`src/rtl/st_pkt_sf_fifo_if.sv`:
```
// Avalon-ST style packet stream interface shared by st_encoder and st_pkt_sf_fifo.
interface st_pkt_intf #(
    parameter int DATA_W  = 64,
    parameter int EMPTY_W = 3
);
    logic [DATA_W-1:0]  data;
    logic               sop;
    logic               eop;
    logic [EMPTY_W-1:0] empty;
    logic               valid;
    logic               ready;

    modport master (
        output data, sop, eop, empty, valid,
        input  ready
    );

    modport slave (
        input  data, sop, eop, empty, valid,
        output ready
    );
endinterface

```
`src/rtl/st_pkt_sf_fifo.sv`:
```
// Store-and-forward packet FIFO: a packet becomes visible downstream only once
// its eop beat is stored. Oversize packets and broken framing are dropped whole.
module st_pkt_sf_fifo #(
    parameter int DATA_W  = 64,
    parameter int EMPTY_W = 3,
    parameter int DEPTH   = 32
) (
    input  logic                     clk,
    input  logic                     rst,
    st_pkt_intf.slave                i_pkt_intf,
    st_pkt_intf.master               o_pkt_intf,
    output logic [$clog2(DEPTH):0]   o_pkt_cnt,
    output logic                     o_drop,
    output logic                     o_err
);
    localparam int AW     = $clog2(DEPTH);
    localparam int PTR_W  = AW + 1;
    localparam int BEAT_W = DATA_W + 2 + EMPTY_W;

    typedef enum logic [1:0] {
        ST_IDLE = 2'd0,
        ST_PKT  = 2'd1,
        ST_DROP = 2'd2
    } wr_state_e;

    wr_state_e              state_r;
    wr_state_e              state_nxt_s;
    logic [BEAT_W-1:0]      mem_r [DEPTH];
    logic [PTR_W-1:0]       wr_ptr_r;
    logic [PTR_W-1:0]       commit_ptr_r;
    logic [PTR_W-1:0]       rd_ptr_r;
    logic [PTR_W-1:0]       used_s;
    logic [PTR_W-1:0]       wr_base_s;
    logic                   full_s;
    logic                   in_ready_s;
    logic                   in_fire_s;
    logic                   out_valid_s;
    logic                   out_fire_s;
    logic                   rd_eop_fire_s;
    logic                   overflow_s;
    logic                   wr_en_s;
    logic                   commit_en_s;
    logic                   rewind_s;
    logic                   err_s;
    logic                   drop_s;
    logic [BEAT_W-1:0]      rd_beat_s;

    assign used_s     = wr_ptr_r - rd_ptr_r;
    assign full_s     = (used_s == PTR_W'(DEPTH));
    // A partial packet that fills the buffer on its own can never be committed.
    assign overflow_s = full_s && (commit_ptr_r == rd_ptr_r);
    assign in_ready_s = (state_r == ST_DROP) ? 1'b1 : !full_s;
    assign in_fire_s  = i_pkt_intf.valid && in_ready_s;
    assign i_pkt_intf.ready = in_ready_s;

    assign out_valid_s   = (rd_ptr_r != commit_ptr_r);
    assign out_fire_s    = out_valid_s && o_pkt_intf.ready;
    assign rd_beat_s     = mem_r[rd_ptr_r[AW-1:0]];
    assign rd_eop_fire_s = out_fire_s && rd_beat_s[EMPTY_W];

    assign o_pkt_intf.valid = out_valid_s;
    assign o_pkt_intf.data  = rd_beat_s[BEAT_W-1 -: DATA_W];
    assign o_pkt_intf.sop   = rd_beat_s[EMPTY_W+1];
    assign o_pkt_intf.eop   = rd_beat_s[EMPTY_W];
    assign o_pkt_intf.empty = rd_beat_s[EMPTY_W-1:0];

    // Write FSM state register.
    always_ff @(posedge clk) begin
        if (rst) begin
            state_r <= ST_IDLE;
        end else begin
            state_r <= state_nxt_s;
        end
    end

    // Write FSM next-state decode.
    always_comb begin
        state_nxt_s = state_r;
        case (state_r)
            ST_IDLE: begin
                if (in_fire_s && i_pkt_intf.sop && !i_pkt_intf.eop) begin
                    state_nxt_s = ST_PKT;
                end else begin
                    state_nxt_s = ST_IDLE;
                end
            end
            ST_PKT: begin
                if (overflow_s) begin
                    state_nxt_s = ST_DROP;
                end else if (in_fire_s && i_pkt_intf.eop) begin
                    state_nxt_s = ST_IDLE;
                end else begin
                    state_nxt_s = ST_PKT;
                end
            end
            ST_DROP: begin
                if (in_fire_s && i_pkt_intf.eop) begin
                    state_nxt_s = ST_IDLE;
                end else begin
                    state_nxt_s = ST_DROP;
                end
            end
            default: state_nxt_s = ST_IDLE;
        endcase
    end

    // Write FSM actions: which slot to write, commits, rewinds and event pulses.
    always_comb begin
        wr_en_s     = 1'b0;
        wr_base_s   = wr_ptr_r;
        commit_en_s = 1'b0;
        rewind_s    = 1'b0;
        err_s       = 1'b0;
        drop_s      = 1'b0;
        case (state_r)
            ST_IDLE: begin
                if (in_fire_s && i_pkt_intf.sop) begin
                    wr_en_s     = 1'b1;
                    commit_en_s = i_pkt_intf.eop;
                end else if (in_fire_s) begin
                    err_s = 1'b1;
                end else begin
                    wr_en_s = 1'b0;
                end
            end
            ST_PKT: begin
                if (overflow_s) begin
                    rewind_s = 1'b1;
                    drop_s   = 1'b1;
                end else if (in_fire_s && i_pkt_intf.sop) begin
                    // Missing eop: restart the packet at the last committed slot.
                    err_s       = 1'b1;
                    wr_base_s   = commit_ptr_r;
                    wr_en_s     = 1'b1;
                    commit_en_s = i_pkt_intf.eop;
                end else if (in_fire_s) begin
                    wr_en_s     = 1'b1;
                    commit_en_s = i_pkt_intf.eop;
                end else begin
                    wr_en_s = 1'b0;
                end
            end
            ST_DROP: begin
                wr_en_s = 1'b0;
            end
            default: begin
                wr_en_s = 1'b0;
            end
        endcase
    end

    // Beat storage; contents need no reset since pointers guard every read.
    always_ff @(posedge clk) begin
        if (wr_en_s) begin
            mem_r[wr_base_s[AW-1:0]] <= {i_pkt_intf.data, i_pkt_intf.sop,
                                         i_pkt_intf.eop, i_pkt_intf.empty};
        end
    end

    // Pointer, packet count and event pulse registers.
    always_ff @(posedge clk) begin
        if (rst) begin
            wr_ptr_r     <= {PTR_W{1'b0}};
            commit_ptr_r <= {PTR_W{1'b0}};
            rd_ptr_r     <= {PTR_W{1'b0}};
            o_pkt_cnt    <= {PTR_W{1'b0}};
            o_drop       <= 1'b0;
            o_err        <= 1'b0;
        end else begin
            if (wr_en_s) begin
                wr_ptr_r <= wr_base_s + PTR_W'(1);
            end else if (rewind_s) begin
                wr_ptr_r <= commit_ptr_r;
            end
            if (commit_en_s) begin
                commit_ptr_r <= wr_base_s + PTR_W'(1);
            end
            if (out_fire_s) begin
                rd_ptr_r <= rd_ptr_r + PTR_W'(1);
            end
            case ({commit_en_s, rd_eop_fire_s})
                2'b10:   o_pkt_cnt <= o_pkt_cnt + PTR_W'(1);
                2'b01:   o_pkt_cnt <= o_pkt_cnt - PTR_W'(1);
                default: o_pkt_cnt <= o_pkt_cnt;
            endcase
            o_drop <= drop_s;
            o_err  <= err_s;
        end
    end
endmodule

```
`src/flat_wrapper.sv`:
```
// flat-port wrapper written by rule: the top's interface ports become plain ports
module st_pkt_sf_fifo_flat 
#(
    parameter int DATA_W  = 64,
    parameter int EMPTY_W = 3,
    parameter int DEPTH   = 32
)
  (clk, rst, o_pkt_cnt, o_drop, o_err, i_pkt_intf_data, i_pkt_intf_sop, i_pkt_intf_eop, i_pkt_intf_empty, i_pkt_intf_valid, i_pkt_intf_ready, o_pkt_intf_data, o_pkt_intf_sop, o_pkt_intf_eop, o_pkt_intf_empty, o_pkt_intf_valid, o_pkt_intf_ready);
  st_pkt_intf #(.DATA_W(DATA_W), .EMPTY_W(EMPTY_W)) i_pkt_intf_i ();
  st_pkt_intf #(.DATA_W(DATA_W), .EMPTY_W(EMPTY_W)) o_pkt_intf_i ();
  input  logic clk;
  input  logic rst;
  output logic [$clog2(DEPTH):0] o_pkt_cnt;
  output logic o_drop;
  output logic o_err;
  input wire logic [$bits(i_pkt_intf_i.data)-1:0] i_pkt_intf_data;
  input wire logic [$bits(i_pkt_intf_i.sop)-1:0] i_pkt_intf_sop;
  input wire logic [$bits(i_pkt_intf_i.eop)-1:0] i_pkt_intf_eop;
  input wire logic [$bits(i_pkt_intf_i.empty)-1:0] i_pkt_intf_empty;
  input wire logic [$bits(i_pkt_intf_i.valid)-1:0] i_pkt_intf_valid;
  output wire logic [$bits(i_pkt_intf_i.ready)-1:0] i_pkt_intf_ready;
  output wire logic [$bits(o_pkt_intf_i.data)-1:0] o_pkt_intf_data;
  output wire logic [$bits(o_pkt_intf_i.sop)-1:0] o_pkt_intf_sop;
  output wire logic [$bits(o_pkt_intf_i.eop)-1:0] o_pkt_intf_eop;
  output wire logic [$bits(o_pkt_intf_i.empty)-1:0] o_pkt_intf_empty;
  output wire logic [$bits(o_pkt_intf_i.valid)-1:0] o_pkt_intf_valid;
  input wire logic [$bits(o_pkt_intf_i.ready)-1:0] o_pkt_intf_ready;
  assign i_pkt_intf_i.data = i_pkt_intf_data;
  assign i_pkt_intf_i.sop = i_pkt_intf_sop;
  assign i_pkt_intf_i.eop = i_pkt_intf_eop;
  assign i_pkt_intf_i.empty = i_pkt_intf_empty;
  assign i_pkt_intf_i.valid = i_pkt_intf_valid;
  assign i_pkt_intf_ready = i_pkt_intf_i.ready;
  assign o_pkt_intf_data = o_pkt_intf_i.data;
  assign o_pkt_intf_sop = o_pkt_intf_i.sop;
  assign o_pkt_intf_eop = o_pkt_intf_i.eop;
  assign o_pkt_intf_empty = o_pkt_intf_i.empty;
  assign o_pkt_intf_valid = o_pkt_intf_i.valid;
  assign o_pkt_intf_i.ready = o_pkt_intf_ready;
  st_pkt_sf_fifo #(.DATA_W(DATA_W), .EMPTY_W(EMPTY_W), .DEPTH(DEPTH)) u_core (.clk(clk), .rst(rst), .i_pkt_intf(i_pkt_intf_i), .o_pkt_intf(o_pkt_intf_i), .o_pkt_cnt(o_pkt_cnt), .o_drop(o_drop), .o_err(o_err));
endmodule
```
`config.mk`:
```
export PLATFORM = ihp-sg13g2
export DESIGN_NAME = st_pkt_sf_fifo_flat
export DESIGN_NICKNAME = d
export VERILOG_FILES = /design/src/rtl/st_pkt_sf_fifo_if.sv /design/src/rtl/st_pkt_sf_fifo.sv /design/src/flat_wrapper.sv
export SDC_FILE = /design/constraint.sdc
export NUM_CORES = 2
export LEC_CHECK = 0
export ABC_CLOCK_PERIOD_IN_PS = 2400
export BUFFER_PORTS_ARGS = -buffer_cell sg13g2_buf_2
export CORE_ASPECT_RATIO = 1.75
export CORE_UTILIZATION = 41
export DETAILED_ROUTE_END_ITERATION = 10
export MAX_ROUTING_LAYER = Metal4
export PLACE_DENSITY = 0.55
export REMOVE_ABC_BUFFERS = 1
export SLEW_MARGIN = 40
export SYNTH_ARGS = -nofsm -noshare
export SYNTH_HDL_FRONTEND = slang
export SYNTH_SLANG_ARGS = --single-unit
```
`constraint.sdc`:
```
create_clock -name clk -period 2.4 [get_ports clk]
set_input_delay 0.36 -clock clk [delete_from_list [all_inputs] [get_ports clk]]
set_output_delay 0.36 -clock clk [all_outputs]
set_load 0.01 [all_outputs]
```
==> results.sh <==
export IMPL_setup_violations=0
export IMPL_cp_end_kind="primary output"
export IMPL_critical_path_class="reg -> out"
export IMPL_synth_mux_area_share_pct=35.0
export IMPL_groute_usage_overall_pct=13.7
export IMPL_die_area_um2=519000
export IMPL_drt_initial_drc_count=2558
export IMPL_power_uw=95400
export IMPL_cts_made_buffers=354
export IMPL_grt_pass1_wl_mm=587
export IMPL_worstSetupStartpointType="flop"
export IMPL_maxCapViolCount=0
export IMPL_final_cells=9706
export IMPL_syn_inst=6440
export IMPL_timing_fmax_ghz=0.440
export IMPL_max_slew_worst_pin_slew_ns=0.385
export IMPL_synth_cell_types=34
export IMPL_synthTopCellsByArea="dfrbpq_1, mux2_1, mux4_1"
export IMPL_wl_metal4_mm=3.84
export IMPL_drt_metal2_wl_mm=233
export IMPL_rows=238
export IMPL_vias_per_cell=6.09
export IMPL_seqPwrFrac_pct=55.4
export IMPL_grt_pass1_vias=66000
export IMPL_grt_max_degree=9
export IMPL_wl_metal3_mm=175
export IMPL_syn_area_per_cell_um2=29.8
export IMPL_layout_nets=9738
export IMPL_tap_cells=0
export IMPL_cpMaxStageDelayCell="mux4_1"
export IMPL_whs_ns=0.203
export IMPL_antenna_found_initial=5
export IMPL_wire_per_inst_um=42.5
export IMPL_htreeDepth=6
export IMPL_seq_area_frac_synth_pct=57.2
export IMPL_cp_max_fo=8
export IMPL_wl_mm=412
export IMPL_synth_top_area_share_pct=57.2
export IMPL_die_h_um=940
export IMPL_firstDrtPassIters=5
export IMPL_initial_utilization_pct=41.3
export IMPL_synthXorXnorAreaFrac_pct=0.189
export IMPL_dpl_hpwl_mm=306
export IMPL_gp_congestion=0.566
export IMPL_synth_comb_area_leader="multiplexers"
export IMPL_critPathTopFamily="multiplexers"
export IMPL_io_pins=152
export IMPL_status="finished, final reports clean"
export IMPL_min_path_type="in -> reg"
export IMPL_clock_sinks=2241
export IMPL_gr_total_overflow=0
export IMPL_path_buf_inv=5
export IMPL_ys_ff_latch=2241
export IMPL_worst_ep_arrival_time_ns=1.91
export IMPL_synth_simple_area_share_pct=1.26
export IMPL_power_frac_clock_pct=37.7
export IMPL_p_leak_uw=16.2
export IMPL_p_switching_uw=15500
export IMPL_fin_skew_ns=0.0125
export IMPL_p_int_uw=79900
export IMPL_drive_gt1_share_pct=13.6
export IMPL_final_cell_mix="mux2_1, tiehi, dfrbpq_1"
export IMPL_finalMaxSlewViolations=0
export IMPL_core_um2=465000
export IMPL_cts_root_buffer="buf_16"
export IMPL_fanout_violations=0
export IMPL_ir_worst_vdd_mv=13.4
export IMPL_switching_share_pct=16.2
export IMPL_pwr_share_comb_pct=6.9
export IMPL_clock_latency_ns=0.45
export IMPL_netlist_area_um2=192000
export IMPL_dp_cells=9151
export IMPL_drtAntennaViolNets=0
export IMPL_cp_cell_sequence="buf_8, buf_16, buf_16, buf_4, mux4_1, mux4_1, mux2_2, buf_2"
export IMPL_tritoncts="built"
export IMPL_area_growth_pct=23.2
export IMPL_clockBufferDepth=4
export IMPL_vias=59100
export IMPL_final_core_util_pct=50.9
export IMPL_slowest_delay_ns=0.26
export IMPL_p_per_area_nw_per_um2=404
export IMPL_die_width_um=552
export IMPL_final_min_clock_period_ns=2.27
export IMPL_yosys_area_top_type="dfrbpq_1"
export IMPL_post_route_drc_count=0
export IMPL_finalCritPeriodShare_pct=94.6
export IMPL_synth_compound_area_share_pct=0.637
export IMPL_rsz0062_at_grt="true"
export IMPL_path_clk_slew_ns=0.03
export IMPL_io_buffers=151
export IMPL_required_ns=2.04
export IMPL_final_hold_viol_count=0
export IMPL_max_slew_margin_pct=84.6
export IMPL_ys_warn_count=1
export IMPL_final_common_cell="mux2_1"
-- worst paths after layout --
check	from	to	slack, ns	cells after the start
worst max-delay path	flop	o_pkt_intf_data[17]	0.13	8
worst min-delay path	i_pkt_intf_data[34]	u_core.mem_r[20][39]	0.20	2
worst max register to register	u_core.wr_ptr_r[4]	u_core.mem_r[17][50]	0.19	11
worst min register to register	u_core.mem_r[1][10]	u_core.mem_r[1][10]	0.31	1
-- power groups by stage --
| stage | clock network (uW) | registers [uW] | logic, uW |
|---|---|---|---|
| after floorplan | 0 | 53300 | 7030 |
| after global placement | 0 | 53200 | 5790 |
| after detailed placement | 0 | 53300 | 5810 |
| after CTS | 36100 | 52900 | 6310 |
| after global routing | 37500 | 52900 | 7160 |
| final | 35900 | 52900 | 6590 |
-- cell usage after synthesis --
master	instances
a21o_1	3
inv_1	7
nor3_2	3
a21oi_1	39
xnor2_1	11
buf_16	36
nand4_1	9
nand3_1	50
o21ai_1	54
mux4_1	653
xor2_1	14
buf_4	42
dfrbpq_1	2241
and2_1	6
mux2_1	2333
nor4_2	3
a22oi_1	6
a221oi_1	1
tiehi	1
nand2_1	65
buf_8	197
or4_1	2
nand2b_1	22
and3_1	1
nor4_1	8
buf_2	88
or2_1	1
nor2_1	46
and4_1	3
nor2b_1	27
or3_1	5
a21oi_2	18
nor3_1	22
buf_1	423
-- sequential cells by signal (all words and copies together) (netlist names), named ones only --
name / flops
u_core.mem_r: 2208
u_core.commit_ptr_r: 6
u_core.o_err: 1
u_core.o_drop: 1
u_core.state_r: 2
u_core.wr_ptr_r: 6
u_core.o_pkt_cnt: 6
u_core.rd_ptr_r: 6
-- per-layer routing --
layer   up-vias  part of all wire [%]  track usage [%]
Metal1    30600                     -                -
Metal2    28000                    57             25.1
Metal5        -                     0                -
Metal4        0                  0.93           0.0448
Metal3      462                    43             15.6
-- through the flow --
stage | instance area [um^2] | worst slack (ns) | TNS (ns)
2_1_floorplan | 197000 | -15.26 | -4113.37
5_1_grt | 236000 | -0.251 | -11.14
6_report | 236000 | 0.129 | 0
3_3_place_gp | 211000 | -0.0147 | -0.153
4_1_cts | 234000 | -0.193 | -6.34
3_5_place_dp | 211000 | -0.0158 | -0.129
-- logic make-up (layout without fill, tap and decap cells) --
kind of cell,Yosys count,after routing
buffers and inverters,793,1817
AO/OA/AOI/OAI,121,121
multiplexers,2986,2986
AND/OR/NAND/NOR,273,273
other,1,2243
XOR/XNOR,25,25
flip-flops,2241,2241
-- repair_timing --
| item | in CTS | in global routing |
|---|---|---|
| gates resized for setup | 526 | 183 |
| cloned | 0 | 0 |
| hold buffers | 57 | 3 |
| setup endpoints to repair | 99 | 1048 |
| setup buffers | 34 | 73 |
| pin swaps | 13 | 18 |
| hold endpoints to repair | 208 | 4 |
-- layout make-up --
class,count,area (um^2)
Antenna cell,2,10.9
Clock buffer,394,17900
Clock inverter,1,5.44
Fill cell,24000,228000
Inverter,7,38.1
Multi-Input combinational cell,3405,71400
Sequential cell,2241,110000
Tie cell,2241,16300
Timing Repair Buffer,1415,21000
No activity file was read; power rests on OpenSTA's default activity.
